## src/rtl/instruction_fetch_stage_pkg.sv

```systemverilog
// Shared definitions for the instruction fetch stage.
//   XLEN           datapath width
//   NOP_INSTR_DEF  bubble word (ADDI x0,x0,0)
//   RESET_PC_DEF   PC loaded on reset
//   if_id_t        IF/ID pipeline record {pc, instr, valid}
//   word_align     clears the two byte-offset bits of an address
package instruction_fetch_stage_pkg;
  localparam int XLEN = 32;
  localparam logic [XLEN-1:0] NOP_INSTR_DEF = 32'h0000_0013;
  localparam logic [XLEN-1:0] RESET_PC_DEF  = 32'h0000_0000;

  typedef struct packed {
    logic [XLEN-1:0] pc;
    logic [XLEN-1:0] instr;
    logic            valid;
  } if_id_t;

  function automatic logic [XLEN-1:0] word_align(input logic [XLEN-1:0] a);
    return a & ~(XLEN'(3));
  endfunction
endpackage

```

## src/rtl/instruction_fetch_stage_if.sv

```systemverilog
// Fetch-stage bus bundle: decode/execute control, instruction memory port and
// the IF/ID outputs.
//   slave  : the fetch stage (drives pcAddress and the id* outputs)
//   master : surrounding pipeline / memory (drives stall, branch, instruction)
interface instruction_fetch_stage_if;
  import instruction_fetch_stage_pkg::*;
  logic            stall;
  logic            branchTaken;
  logic [XLEN-1:0] branchTarget;
  logic [XLEN-1:0] pcAddress;
  logic [XLEN-1:0] instruction;
  logic [XLEN-1:0] idPc;
  logic [XLEN-1:0] idInstruction;
  logic            idValid;
  logic [XLEN-1:0] fetchCount;

  modport slave (
    input  stall, branchTaken, branchTarget, instruction,
    output pcAddress, idPc, idInstruction, idValid, fetchCount
  );
  modport master (
    output stall, branchTaken, branchTarget, instruction,
    input  pcAddress, idPc, idInstruction, idValid, fetchCount
  );
endinterface

```

## src/rtl/if_id_register.sv

```systemverilog
// IF/ID pipeline register.
//   clk, rst_n : clock, async active-low reset (resets to a bubble)
//   load       : capture d
//   flush      : replace contents with a bubble tagged with d.pc (wins over hold)
//   hold       : keep current contents
//   d / q      : IF/ID record in / out
module if_id_register
  import instruction_fetch_stage_pkg::*;
#(
  parameter logic [XLEN-1:0] NOP_INSTR = NOP_INSTR_DEF
) (
  input  logic   clk,
  input  logic   rst_n,
  input  logic   load,
  input  logic   flush,
  input  logic   hold,
  input  if_id_t d,
  output if_id_t q
);
  always_ff @(posedge clk or negedge rst_n) begin
    if (!rst_n) begin
      q <= '{pc: '0, instr: NOP_INSTR, valid: 1'b0};
    end else if (flush) begin
      q <= '{pc: d.pc, instr: NOP_INSTR, valid: 1'b0};
    end else if (!hold && load) begin
      q <= d;
    end
  end
endmodule

```

## src/rtl/instruction_fetch_stage.sv

```systemverilog
// Instruction fetch stage: PC register, zero-latency instruction memory
// interface and IF/ID register. Per edge: branch redirect > stall > advance.
//   clk, rst_n : clock, async active-low reset
//   bus        : instruction_fetch_stage_if.slave (stall, branchTaken,
//                branchTarget, instruction in; pcAddress, idPc, idInstruction,
//                idValid, fetchCount out)
// Optional feature macro: IF_FETCH_COUNT_EN -- when defined, fetchCount counts
// normal-advance edges; otherwise it is tied to zero.
module instruction_fetch_stage
  import instruction_fetch_stage_pkg::*;
#(
  parameter logic [XLEN-1:0] RESET_PC  = RESET_PC_DEF,
  parameter logic [XLEN-1:0] NOP_INSTR = NOP_INSTR_DEF
) (
  input  logic                      clk,
  input  logic                      rst_n,
  instruction_fetch_stage_if.slave  bus
);
  logic [XLEN-1:0] pc;
  logic            advance;
  if_id_t          if_d, if_q;

  assign advance = !bus.branchTaken && !bus.stall;

  always_ff @(posedge clk or negedge rst_n) begin
    if (!rst_n)               pc <= word_align(RESET_PC);
    else if (bus.branchTaken) pc <= word_align(bus.branchTarget);
    else if (!bus.stall)      pc <= pc + XLEN'(4); // wraps modulo 2^32
  end

  // memory is word indexed
  assign bus.pcAddress = {2'b00, pc[XLEN-1:2]};

  assign if_d = '{pc: pc, instr: bus.instruction, valid: 1'b1};

  if_id_register #(.NOP_INSTR(NOP_INSTR)) u_if_id (
    .clk   (clk),
    .rst_n (rst_n),
    .load  (advance),
    .flush (bus.branchTaken),
    .hold  (bus.stall),
    .d     (if_d),
    .q     (if_q)
  );

  assign bus.idPc          = if_q.pc;
  assign bus.idInstruction = if_q.instr;
  assign bus.idValid       = if_q.valid;

`ifdef IF_FETCH_COUNT_EN
  logic [XLEN-1:0] fetch_cnt;
  always_ff @(posedge clk or negedge rst_n) begin
    if (!rst_n)       fetch_cnt <= '0;
    else if (advance) fetch_cnt <= fetch_cnt + XLEN'(1);
  end
  assign bus.fetchCount = fetch_cnt;
`else
  assign bus.fetchCount = '0;
`endif
endmodule

```

## src/flat_wrapper.sv

```systemverilog
// flat-port wrapper written by rule: the top's interface ports become plain ports
module instruction_fetch_stage_flat import instruction_fetch_stage_pkg::*;
#(
  parameter logic [XLEN-1:0] RESET_PC  = RESET_PC_DEF,
  parameter logic [XLEN-1:0] NOP_INSTR = NOP_INSTR_DEF
)
  (clk, rst_n, bus_stall, bus_branchTaken, bus_branchTarget, bus_instruction, bus_pcAddress, bus_idPc, bus_idInstruction, bus_idValid, bus_fetchCount);
  instruction_fetch_stage_if bus_i ();
  input  logic clk;
  input  logic rst_n;
  input wire logic [$bits(bus_i.stall)-1:0] bus_stall;
  input wire logic [$bits(bus_i.branchTaken)-1:0] bus_branchTaken;
  input wire logic [$bits(bus_i.branchTarget)-1:0] bus_branchTarget;
  input wire logic [$bits(bus_i.instruction)-1:0] bus_instruction;
  output wire logic [$bits(bus_i.pcAddress)-1:0] bus_pcAddress;
  output wire logic [$bits(bus_i.idPc)-1:0] bus_idPc;
  output wire logic [$bits(bus_i.idInstruction)-1:0] bus_idInstruction;
  output wire logic [$bits(bus_i.idValid)-1:0] bus_idValid;
  output wire logic [$bits(bus_i.fetchCount)-1:0] bus_fetchCount;
  assign bus_i.stall = bus_stall;
  assign bus_i.branchTaken = bus_branchTaken;
  assign bus_i.branchTarget = bus_branchTarget;
  assign bus_i.instruction = bus_instruction;
  assign bus_pcAddress = bus_i.pcAddress;
  assign bus_idPc = bus_i.idPc;
  assign bus_idInstruction = bus_i.idInstruction;
  assign bus_idValid = bus_i.idValid;
  assign bus_fetchCount = bus_i.fetchCount;
  instruction_fetch_stage #(.RESET_PC(RESET_PC), .NOP_INSTR(NOP_INSTR)) u_core (.clk(clk), .rst_n(rst_n), .bus(bus_i));
endmodule
```

## config.mk

```make
export PLATFORM = ihp-sg13g2
export DESIGN_NAME = instruction_fetch_stage_flat
export DESIGN_NICKNAME = d
export VERILOG_FILES = /design/src/rtl/instruction_fetch_stage_pkg.sv /design/src/rtl/instruction_fetch_stage_if.sv /design/src/rtl/if_id_register.sv /design/src/rtl/instruction_fetch_stage.sv /design/src/flat_wrapper.sv
export SDC_FILE = /design/constraint.sdc
export NUM_CORES = 1
export LEC_CHECK = 0
export ABC_AREA = 0
export BUFFER_PORTS_ARGS = -buffer_cell sg13g2_buf_1
export CORE_MARGIN = 24
export CORE_UTILIZATION = 35
export DETAILED_ROUTE_END_ITERATION = 6
export PLACE_DENSITY = 0.63
export SYNTH_ARGS = -nofsm -noshare
export SYNTH_HDL_FRONTEND = slang
export SYNTH_SLANG_ARGS = --single-unit
```

## constraint.sdc

```tcl
create_clock -name clk -period 1.2 [get_ports clk]
set_clock_uncertainty 0.05 [all_clocks]
set_input_delay 0.18 -clock clk [delete_from_list [all_inputs] [get_ports clk]]
set_output_delay 0.18 -clock clk [all_outputs]
set_load 0.05 [all_outputs]
```

* After elaboration in Yosys (flattened, before gate mapping)
Index checks and enable logic that the tools add are counted.
Cells by class: multiplexer cells 4, add/subtract/negate cells 1, eq/ne operators 1, reductions and logical operators 5
Operators with widths (count):
- two-way mux 65 bit | 2
- two-way mux 32 bit | 2
- adder 32 x 3 -> 32 bit (second input constant) | 1
- logical AND 1 bit | 2
- zero test 1 bit | 2
- inequality test 2 x 1 -> 1 bit (second input constant) | 1
- nonzero test 2 bit | 1
Word-level totals: flip-flop bits (word level) 97, output and inout bits 129

* Depth between registers and ports, before layout
Gate-level depths: netlist (run 1).
depth in word-level cells 5, mapped depth 8

* Modules after synthesis
A second synthesis (run 1) with hierarchy kept.
Second synthesis, totals: cell total of the unflattened synthesis 435, area total of the unflattened synthesis 8070.5 sq um
By module, submodules not included:
- if_id_register | area each 4757.4 sq um, times used 1, cells each 213
- instruction_fetch_stage | area each 3313.1 sq um, times used 1, cells each 222

* Worst setup path after synthesis (run 1)
Ideal clock, no wire load.
kind flip-flop to flip-flop, start reg u_core.pc[14], end reg u_core.pc[27], path slack -227 ps, data arrival time 1250 ps, cell stages (with the launch flop) 8, buffers on the path 2, required time 1024 ps, cell sequence dfrbpq_1 -> and4_1 -> nand3_1 -> buf_1 -> buf_2 -> nor4_1 -> xnor2_1 -> o21ai_1
On the way: word-level cells in the longest chain between the ends 3
Ends and longest elaborated chain:
- start, declared | RTL line instruction_fetch_stage.sv:19 | logic [XLEN-1:0] pc;
- start signal, assigned | RTL line instruction_fetch_stage.sv:26 | if (!rst_n) pc <= word_align(RESET_PC);
- start signal, assigned | RTL line instruction_fetch_stage.sv:27 | else if (bus.branchTaken) pc <= word_align(bus.branchTarget);
- start signal, assigned | RTL line instruction_fetch_stage.sv:28 | else if (!bus.stall) pc <= pc + XLEN'(4);
- adder 32 x 3 -> 32 bit | RTL line instruction_fetch_stage.sv:28
- two-way mux 32 bit | RTL line instruction_fetch_stage.sv:28
- two-way mux 32 bit | RTL line instruction_fetch_stage.sv:27
Every way passes these cells. The select of a mux whose other input is x is not followed. A chain may end at the register's enable or synchronous reset.

* Final worst setup path (run 1)
start reg u_core.pc[6], end reg u_core.pc[27]
The elaborated chain is that of the path after synthesis.

==> PnR_summary.wiki, run 1 <==
{| class="wikitable"
! Metric !! Value
|-
| Synth Instances || 441
|-
| Post-Syn Area || 7930 µm²
|-
| Number of library cell types mapped by synthesis || 26
|-
| Final total negative setup slack || -281 ps
|-
| Cell type of the slowest stage on the worst timing path || sg13g2_or3_1
|-
| Number of tapcells || 0
|-
| Setup CP Type || flip-flop to flip-flop
|-
| Global routing usage summed across all routing layers || 6.80%
|-
| Final Routed Wirelength || 20000 µm
|-
| Setup crit end kind || flip-flop
|-
| Boundary pin count || 197
|-
| Synth top area cells || sg13g2_dfrbpq_1 (57%), sg13g2_nand2_1 (6.9%), sg13g2_mux2_1 (5.5%), sg13g2_buf_1 (5.3%), sg13g2_o21ai_1 (4.1%)
|-
| Metal3 wirelength from detailed routing || 9610 µm
|-
| Pins over their slew limit || 0
|-
| Die Height || 199 µm
|-
| Register clock-pin slew on the reported worst setup and hold paths || 30 ps
|-
| Die area || 39400 µm²
|-
| Post-route total power || 9.04 mW
|-
| Largest net degree at the start of global routing || 17
|-
| Clock tree from TritonCTS || done
|-
| Sequential area share after synthesis || 57.4%
|-
| Metal4 WL || 157 µm
|-
| DRC viols || 0
|-
| Leakage || 750 nW
|-
| Master cell of the clock root buffer || sg13g2_buf_8
|-
| Average wire per cell in the routed design || 27.0 µm
|-
| Vias per inst || 5.16
|-
| Syn-to-layout area delta || 43.6%
|-
| Cell type with the largest total area after synthesis || sg13g2_dfrbpq_1
|-
| Number of buffer cells added on primary ports || 158
|-
| Startpoint class of the critical path || flip-flop
|-
| Number of failing setup endpoints in the final timing report || 13
|-
| Core area || 22100 µm²
|-
| Power Dens Cells || 794 nW/µm²
|-
| Horizontal die dimension || 199 µm
|-
| Detailed-routing iteration count for the pre-antenna-repair pass || 4
|-
| Critical Path Max Stage Delay || 210 ps
|-
| CTS buffer count || 17
|-
| Max VDD drop || 10.0 mV
|-
| Post-synth top flop || sg13g2_dfrbpq_1
|-
| Worst path buffer plus inverter count || 3
|-
| Max-cap violation count || 0
|-
| Worst path setup slack after routing || -58.3 ps
|-
| Initial cell density of the core || 35.8%
|-
| Number of global-route vias before repair || 4184
|-
| Routability Congestion || 0.591
|-
| Num Clock Sinks || 93
|-
| Setup repair after global routing missed its margin || true
|-
| Top cell type's share of synthesized area || 57.4%
|-
| Final net count || 797
|-
| Top-count cell post-synth || sg13g2_dfrbpq_1
|-
| Avg Inst Size Synth || 18.0 µm²
|-
| Critical path data required time || 1330 ps
|-
| Worst hold-check path type || input pin to flip-flop
|-
| Antenna Cells || 0
|-
| First-pass GRT wire length || 30100 µm
|-
| Most common library cells after synthesis || sg13g2_dfrbpq_1 (93), sg13g2_nand2_1 (75), sg13g2_buf_1 (58)
|-
| Final critical path time including I/O delays and setup || 1260 ps
|-
| Fraction of final layout cells with drive strength greater than 1 || 12.9%
|-
| Cell Rows || 39
|-
| Finished Core Util || 51.4%
|-
| Kind of cell adding the most delay to the critical path || simple AND/OR/NAND/NOR gates
|-
| Total vias in the final route || 3826
|-
| Starting DRT DRC Count || 168
|-
| Slew Limit Headroom || 89.9%
|-
| Clock insertion delay at the later pin of the skew report || 300 ps
|-
| Maximum level of the CTS H-tree || 4
|-
| WHS || 11.9 ps
|-
| Library cell appearing most often on the critical path || sg13g2_buf_8
|-
| Transition time at the pin with the least slew margin || 253 ps
|-
| Final worst path period share || 105%
|-
| Count of synthesis-stage warnings from yosys || 1
|-
| Maximum fanout encountered on the critical timing path || 7
|-
| Cells along the critical path || nand4_1 > or3_1 > buf_8 > buf_2 > buf_8 > nor4_2 > xnor2_1 > o21ai_1
|-
| Number of nets with antenna violations after detailed routing || 0
|-
| Maximum root-to-sink buffer count || 2
|-
| Initial antenna violation count || 0
|-
| Routed length on Metal2 || 10300 µm
|-
| Number of synthesized register bits || 93
|-
| Max-fanout violation count || 1
|-
| Worst EP arrival || 1390 ps
|-
| Estimated wirelength of the detail-placed design || 15900 µm
|-
| Violated checks || max-fanout violations, negative setup slack
|-
| Number of fill cells || 1249
|-
| Number of failing hold endpoints at the final stage || 0
|-
| Overflow after GRT || 0
|-
| Status || finished, violations left
|-
| Maximum operating frequency || 0.795 GHz
|}
-- final cells by class --
class / instances / area (µm²) / share of cell area [%]
multi-input combinational: 273 / 2920 / 25.6
timing repair buffer: 296 / 2700 / 23.7
clock buffer: 29 / 836 / 7.34
inverter: 12 / 65.3 / 0.573
tie: 36 / 261 / 2.29
sequential: 93 / 4600 / 40.4
clock inverter: 3 / 16.3 / 0.143
-- state kept, by name, summed over array words and instances (netlist names) --
register	count
u_core.pc	30
u_core.u_if_id.q	63
-- metrics by stage --
step / instance area [µm²] / setup WS [ps] / std cells
global placement: 9810 / -95.5 / 668
global route: 11400 / -138 / 742
floorplan: 8240 / -88.0 / 476
finish: 11400 / -58.3 / 742
CTS: 11200 / -37.2 / 733
detailed placement: 9820 / -131 / 669
-- repair_timing --
action,in CTS,in global routing
pin swaps,9,13
setup buffers,3,9
gates resized for setup,6,19
hold buffers,29,0
setup endpoints to repair,13,21
hold endpoints to repair,29,0
-- layout by cell type, fill, tap and decap left out --
master                instances
sg13g2_nor4_2                10
sg13g2_buf_1                242
sg13g2_a21oi_1               33
sg13g2_mux2_1                24
sg13g2_nor3_2                 3
sg13g2_dfrbpq_1              69
sg13g2_buf_8                 13
sg13g2_nand4_1                5
sg13g2_dlygate4sd3_1         29
sg13g2_tielo                 36
sg13g2_nand3_1                5
sg13g2_or3_1                  1
sg13g2_xor2_1                 9
sg13g2_and4_1                 4
sg13g2_nand2_2                3
sg13g2_buf_16                16
sg13g2_and3_1                 1
sg13g2_nor4_1                 1
sg13g2_nand2b_1              29
sg13g2_nand3b_1               1
sg13g2_nor3_1                 2
sg13g2_o21ai_1               36
sg13g2_inv_1                 15
sg13g2_buf_2                 17
sg13g2_nor2_2                 2
sg13g2_nand2_1               72
sg13g2_dfrbpq_2              24
sg13g2_xnor2_1               21
sg13g2_nor2_1                 7
sg13g2_buf_4                  8
sg13g2_and2_1                 2
sg13g2_nor2b_1                2
-- routing by layer --
metal | vias to the layer above | global-route usage [%] | part of all wire (%)
Metal5 | - | 0 | 0
Metal3 | 35 | 11.6 | 48
Metal1 | 2058 | - | -
Metal4 | 0 | 0 | 0.78
Metal2 | 1733 | 16.0 | 51
-- where the power goes --
part	internal [mW]	switching [mW]
clock network	2.11	0.981
logic	0.402	0.940
registers	4.51	0.0960
-- tightest hold or removal path, delay by kind of cell --
family	cells	cell delay, ps
buffers and inverters	1	50
AOI/OAI and AO/OA	1	50
and+or+nand+nor	1	40
-- logic make-up after synthesis --
group                     after synthesis  share of synthesized area, %
buffers and inverters                  74                          7.02
xor gates and xnor gates               30                          5.49
AOI/OAI and AO/OA                      69                          7.89
other                                   1                        0.0915
and+or+nand+nor                       150                          16.6
DFF                                    93                          57.4
muxes                                  24                          5.49
-- worst paths after layout --
kind                                   endpoint                 start  depth (start not counted)  slack [ps]
hold reg to reg            u_core.u_if_id.q[60]  u_core.u_if_id.q[60]                          2         230
setup reg to reg                  u_core.pc[27]          u_core.pc[6]                          8         -60
max in group asynchronous         u_core.pc[22]                 rst_n                          4         630
hold / removal                     u_core.pc[3]   bus_branchTarget[3]                          3          10
min in group asynchronous         u_core.pc[13]                 rst_n                          1         120
setup / recovery                  u_core.pc[27]          u_core.pc[6]                          8         -60
Power figures use the tool's default switching activity.
==> run 2, diff against run 1 <==
--- a/config.mk
+++ b/config.mk
@@ -11,6 +11,7 @@
 export CORE_UTILIZATION = 35
 export DETAILED_ROUTE_END_ITERATION = 6
 export PLACE_DENSITY = 0.63
+export SKIP_LAST_GASP = 1
 export SYNTH_ARGS = -nofsm -noshare
 export SYNTH_HDL_FRONTEND = slang
 export SYNTH_SLANG_ARGS = --single-unit
==> run 2 against run 1 <==
The run still ends with max-fanout violations, negative setup slack unresolved. Critical endpoint unchanged. Global-route usage unchanged. Non-clock buffer count stayed put. Fmax is 0.17% lower. Sequential power about the same.
==> PnR_summary.wiki, run 2 (synthesis results as in run 1) <==
{| class="wikitable"
! Metric !! Value
|-
| Status || finished, violations left
|-
| Violated checks || max-fanout violations, negative setup slack
|-
| Max VDD drop || 10.4 mV
|-
| First-pass GRT wire length || 30100 µm
|-
| Final critical path time including I/O delays and setup || 1260 ps
|-
| Max FFs per register || 63
|-
| Final total negative setup slack || -303 ps
|-
| Largest net degree at the start of global routing || 17
|-
| Die Height || 199 µm
|-
| Maximum operating frequency || 0.793 GHz
|-
| Registers with the highest flip-flop counts || u_core.u_if_id.q: 63 flops, u_core.pc: 30 flops
|-
| Cell type of the slowest stage on the worst timing path || sg13g2_or3_1
|-
| Pins over their slew limit || 0
|-
| Minimum setup slack after placement || -131 ps
|-
| Syn-to-layout area delta || 43.5%
|-
| Overflow after GRT || 0
|-
| Hold path depth || 3
|-
| Kind of cell adding the most delay to the critical path || simple AND/OR/NAND/NOR gates
|-
| Critical Path Max Stage Delay || 210 ps
|-
| Maximum fanout encountered on the critical timing path || 7
|-
| Register clock-pin slew on the reported worst setup and hold paths || 30 ps
|-
| Final worst path period share || 105%
|-
| Metal3 wirelength from detailed routing || 9590 µm
|-
| Number of fill cells || 1249
|-
| Setup crit end kind || flip-flop
|-
| Leakage || 751 nW
|-
| Starting DRT DRC Count || 182
|-
| Number of cells on the critical path || 8
|-
| Boundary pin count || 197
|-
| Transition time at the pin with the least slew margin || 253 ps
|-
| Antenna Cells || 0
|-
| Number of global-route vias before repair || 4184
|-
| Detailed-routing iteration count for the pre-antenna-repair pass || 4
|-
| Most common library cell in the layout ignoring fill and taps || sg13g2_buf_1
|-
| Total vias in the final route || 3827
|-
| Global routing usage summed across all routing layers || 6.80%
|-
| Routability Congestion || 0.591
|-
| R2R setup slack || -60 ps
|-
| Vias per inst || 5.16
|-
| CTS buffer count || 17
|-
| Critical path data required time || 1330 ps
|-
| DRC viols || 0
|-
| Clock tree from TritonCTS || done
|-
| Final net count || 797
|-
| Number of buffer cells added on primary ports || 158
|-
| Core area || 22100 µm²
|-
| Cells along the critical path || nand4_1 > or3_1 > buf_8 > buf_1 > buf_8 > nor4_2 > xnor2_1 > o21ai_1
|-
| Max-cap violation count || 0
|-
| Slew Limit Headroom || 89.9%
|-
| Clock insertion delay at the later pin of the skew report || 300 ps
|-
| Initial antenna violation count || 0
|-
| Library cell appearing most often on the critical path || sg13g2_buf_8
|-
| Power Dens Cells || 795 nW/µm²
|-
| Number of tapcells || 0
|-
| Master cell of the clock root buffer || sg13g2_buf_8
|-
| Die area || 39400 µm²
|-
| Average wire per cell in the routed design || 27.1 µm
|-
| Max-fanout violation count || 1
|-
| Reg with most FFs || u_core.u_if_id.q
|-
| Worst path buffer plus inverter count || 3
|-
| Cell Rows || 39
|-
| Total area of multi-input combinational cells || 2910 µm²
|-
| Initial cell density of the core || 35.8%
|-
| Design area || 11400 µm²
|-
| Worst EP arrival || 1390 ps
|-
| Fraction of final layout cells with drive strength greater than 1 || 12.3%
|-
| Post-route total power || 9.04 mW
|-
| Number of failing setup endpoints in the final timing report || 11
|-
| Commonest cells after routing, fill and taps aside || sg13g2_buf_1 (246), sg13g2_nand2_1 (72), sg13g2_dfrbpq_1 (69)
|-
| Worst hold-check path type || input pin to flip-flop
|-
| Worst path setup slack after routing || -60.5 ps
|-
| Num Clock Sinks || 93
|-
| Number of nets with antenna violations after detailed routing || 0
|-
| Maximum root-to-sink buffer count || 2
|-
| Maximum level of the CTS H-tree || 4
|-
| Post-place instance area || 9820 µm²
|-
| Setup repair after global routing missed its margin || true
|-
| Horizontal die dimension || 199 µm
|-
| Final Routed Wirelength || 20100 µm
|-
| Sequential cell area || 4600 µm²
|-
| Routed length on Metal2 || 10200 µm
|-
| Estimated wirelength of the detail-placed design || 15900 µm
|-
| Metal4 WL || 241 µm
|-
| Startpoint class of the critical path || flip-flop
|-
| Setup CP Type || flip-flop to flip-flop
|-
| Worst reg-to-reg path cell count || 8
|-
| Number of failing hold endpoints at the final stage || 0
|}
## run 2: cell types whose count changed in the layout (fill, tap and decap cells not counted)
cell and delta:
sg13g2_nor2_1 +1, sg13g2_buf_1 +4, sg13g2_buf_2 -4, sg13g2_nor2_2 -1
## run 2: layout make-up
| cell class | count | share of cell area (%) |
|---|---|---|
| inverters | 12 | 0.574 |
| clock inverters | 3 | 0.143 |
| tie cells | 36 | 2.30 |
| repair buffers | 296 | 23.6 |
| flip-flops and latches | 93 | 40.4 |
| multi-input cells | 273 | 25.6 |
| clock buffers | 29 | 7.35 |
## run 2: final timing paths
check | end | from
max | u_core.pc[27] | u_core.pc[6]
min | u_core.pc[3] | bus_branchTarget[3]
max reg2reg | u_core.pc[27] | u_core.pc[6]
min reg2reg | u_core.u_if_id.q[60] | u_core.u_if_id.q[60]
max in group asynchronous | u_core.pc[22] | rst_n
min in group asynchronous | u_core.pc[13] | rst_n
## run 2: per-stage QoR
step,utilization (%),instances,hold WS [ps]
2_1_floorplan,-,476,226
3_3_place_gp,44.3,668,221
3_5_place_dp,44.3,669,226
4_1_cts,50.6,733,0.540
5_1_grt,51.4,742,1.58
6_report,51.4,742,12.0
## run 2: worst min-delay path, stage by stage
cell	delay, ps
sg13g2_buf_1	50
sg13g2_nand2_1	40
sg13g2_o21ai_1	50
## run 2: routing by layer
layer | vias up | share of wire [%] | track usage [%]
Metal4 | 0 | 1.2 | 0
Metal3 | 48 | 48 | 11.6
Metal1 | 2060 | - | -
Metal2 | 1719 | 51 | 16.0
Metal5 | - | 0 | 0
## run 2: power breakdown
group	internal (mW)	switching, mW
Clock	2.11	0.980
Sequential	4.51	0.0966
Combinational	0.402	0.939
Total	7.03	2.02
## run 2: what timing repair did
| item | in CTS | in global routing |
|---|---|---|
| pin swaps | 9 | 13 |
| setup buffers | 3 | 9 |
| gates resized for setup | 6 | 14 |
| endpoints found under the hold margin | 29 | 0 |
| hold buffers | 29 | 0 |
| endpoints found under the setup margin | 13 | 21 |
==> run 3, diff against run 2 <==
==> constraint.sdc (replaced) <==
create_clock -name clk -period 1.2 [get_ports clk]
set_clock_uncertainty 0.05 [all_clocks]
set_input_delay 0.18 -clock clk [delete_from_list [all_inputs] [get_ports clk]]
set_output_delay 0.18 -clock clk [all_outputs]
set_load 0.1 [all_outputs]
==> run 3 against run 2 <==
Sequential cell count unchanged. Critical endpoint is now u_core.pc[26]. First-iteration DRC count shrank 25%. Worst setup slack better by 34 ps. Non-clock buffer count shrank 11. Final area increased by 1.1%. Utilization grew 0.54 points. The flow still finishes with violations (max-fanout violations, negative setup slack). Fmax is 2.7% higher. Die area is the same. Global-route usage barely moved.
==> PnR_summary.wiki, run 3 (synthesis results as in run 1) <==
{| class="wikitable"
! Metric !! Value
|-
| Die area || 39400 µm²
|-
| Post-route non-filler standard cell count || 731
|-
| R2R setup slack || -30 ps
|-
| Sequential cell area || 4600 µm²
|-
| Max-fanout violation count || 1
|-
| Maximum operating frequency || 0.815 GHz
|-
| Master cell of the clock root buffer || sg13g2_buf_8
|-
| Register clock-pin slew on the reported worst setup and hold paths || 30 ps
|-
| Num Clock Sinks || 93
|-
| Violated checks || max-fanout violations, negative setup slack
|-
| Setup crit end kind || flip-flop
|-
| Cells along the critical path || nand4_1 > or3_1 > buf_8 > buf_1 > nor4_2 > xnor2_1 > o21ai_1
|-
| Leakage || 754 nW
|-
| Registers with the highest flip-flop counts || u_core.u_if_id.q: 63 flops, u_core.pc: 30 flops
|-
| Number of failing setup endpoints in the final timing report || 3
|-
| Detailed-routing iteration count for the pre-antenna-repair pass || 4
|-
| Max VDD drop || 10.4 mV
|-
| Final net count || 786
|-
| Fraction of final layout cells with drive strength greater than 1 || 24.4%
|-
| Uppermost signal routing layer after detailed routing || Metal4
|-
| Metal4 WL || 180 µm
|-
| Worst path setup slack after routing || -26.9 ps
|-
| Metal3 wirelength from detailed routing || 9670 µm
|-
| Routability Congestion || 0.586
|-
| Boundary pin count || 197
|-
| Initial antenna violation count || 0
|-
| Power Dens Cells || 845 nW/µm²
|-
| Post-route total power || 9.72 mW
|-
| Cell type of the slowest stage on the worst timing path || sg13g2_or3_1
|-
| Average wire per cell in the routed design || 27.6 µm
|-
| Worst R2R End || u_core.pc[26]
|-
| Number of failing hold endpoints at the final stage || 0
|-
| Number of global-route vias before repair || 4087
|-
| Antenna Cells || 0
|-
| Transition time at the pin with the least slew margin || 440 ps
|-
| Startpoint class of the critical path || flip-flop
|-
| Critical path destination || u_core.pc[26]
|-
| Critical Path Start || u_core.pc[5]
|-
| Worst hold-check path type || input pin to flip-flop
|-
| Pins over their slew limit || 0
|-
| CTS buffer count || 17
|-
| Worst R2R Start || u_core.pc[5]
|-
| Setup repair after global routing missed its margin || true
|-
| Final Routed Wirelength || 20200 µm
|-
| WHS || 15.3 ps
|-
| Total area of multi-input combinational cells || 2910 µm²
|-
| Commonest cells after routing, fill and taps aside || sg13g2_buf_1 (151), sg13g2_buf_2 (96), sg13g2_nand2_1 (73)
|-
| Clock insertion delay at the later pin of the skew report || 300 ps
|-
| Initial cell density of the core || 35.8%
|-
| Final critical path time including I/O delays and setup || 1230 ps
|-
| Routed length on Metal2 || 10300 µm
|-
| Number of tapcells || 0
|-
| Horizontal die dimension || 199 µm
|-
| Core area || 22100 µm²
|-
| Die Height || 199 µm
|-
| Estimated wirelength of the detail-placed design || 16300 µm
|-
| Overflow after GRT || 0
|-
| Syn-to-layout area delta || 45.0%
|-
| Number of nets with antenna violations after detailed routing || 0
|-
| Number of buffer cells added on primary ports || 158
|-
| Critical Path Max Stage Delay || 190 ps
|-
| Vias per inst || 5.18
|-
| Worst EP arrival || 1340 ps
|-
| Max FFs per register || 63
|-
| DP Cell Count || 662
|-
| Slew Limit Headroom || 82.5%
|-
| Maximum level of the CTS H-tree || 4
|-
| Maximum root-to-sink buffer count || 2
|-
| Max-cap violation count || 0
|-
| Largest net degree at the start of global routing || 17
|-
| Global routing usage summed across all routing layers || 6.83%
|-
| Cell Rows || 39
|-
| Number of fill cells || 1230
|-
| First-pass GRT wire length || 29900 µm
|-
| DRC viols || 0
|-
| Critical path data required time || 1320 ps
|-
| Setup CP Type || flip-flop to flip-flop
|-
| Maximum fanout encountered on the critical timing path || 8
|-
| Starting DRT DRC Count || 136
|-
| Status || finished, violations left
|-
| Most common library cell in the layout ignoring fill and taps || sg13g2_buf_1
|-
| Total vias in the final route || 3785
|-
| Reg with most FFs || u_core.u_if_id.q
|-
| Clock tree from TritonCTS || done
|-
| Worst reg-to-reg path cell count || 7
|-
| Final worst path period share || 102%
|}
-- run 3: area by class of cell --
class,count,share of cell area (%)
Clock buffer,29,7.27
Clock inverter,3,0.142
Inverter,12,0.568
Multi-Input combinational cell,273,25.3
Sequential cell,93,40.0
Tie cell,36,2.27
Timing Repair Buffer,285,24.4
-- run 3: where the power goes --
part	switching, mW	total [mW]	internal, mW
combinational	1.54	2.00	0.463
clock	0.990	3.10	2.11
sequential	0.102	4.62	4.51
-- run 3: worst max-delay path: cells and delay by family (launching register included) --
kind / cells / cell delay, ps
AND/OR/NAND/NOR: 3 / 490
flip-flops: 1 / 180
buffers and inverters: 2 / 170
XOR/XNOR: 1 / 110
AO/OA/AOI/OAI: 1 / 90
-- run 3: layer usage --
layer / global-route usage (%) / vias up
Metal2: 16.1 / 1708
Metal5: 0 / -
Metal1: - / 2044
Metal4: 0 / 0
Metal3: 11.6 / 33
-- run 3: metrics by stage --
step,instance area (µm²),worst slack [ps],setup TNS (ps),utilization (%)
6_report,11500,-26.9,-68.7,51.9
2_1_floorplan,8310,-174,-2800,-
3_5_place_dp,10000,-102,-2760,45.2
3_3_place_gp,10000,-94.6,-2400,45.2
4_1_cts,11300,-14.8,-50.4,51.2
5_1_grt,11500,-138,-1170,51.9
-- run 3: worst min-delay path by stage --
stage	start	to	slack [ps]	cells past startpoint
after floorplan	rst_n	u_core.pc[29]	230	0
after global placement	u_core.u_if_id.q[37]	u_core.u_if_id.q[37]	220	2
after detailed placement	u_core.u_if_id.q[54]	u_core.u_if_id.q[54]	230	2
after CTS	bus_branchTarget[13]	u_core.pc[13]	0.04	3
after global routing	bus_branchTarget[16]	u_core.pc[16]	0.07	3
final	bus_instruction[22]	u_core.u_if_id.q[23]	20	3
-- run 3: repair_timing --
action	4_1_cts	5_1_grt
hold buffers	28	1
resized for setup	3	12
setup buffers	1	7
pin swaps	6	17
setup endpoints to repair	15	22
hold endpoints to repair	28	1
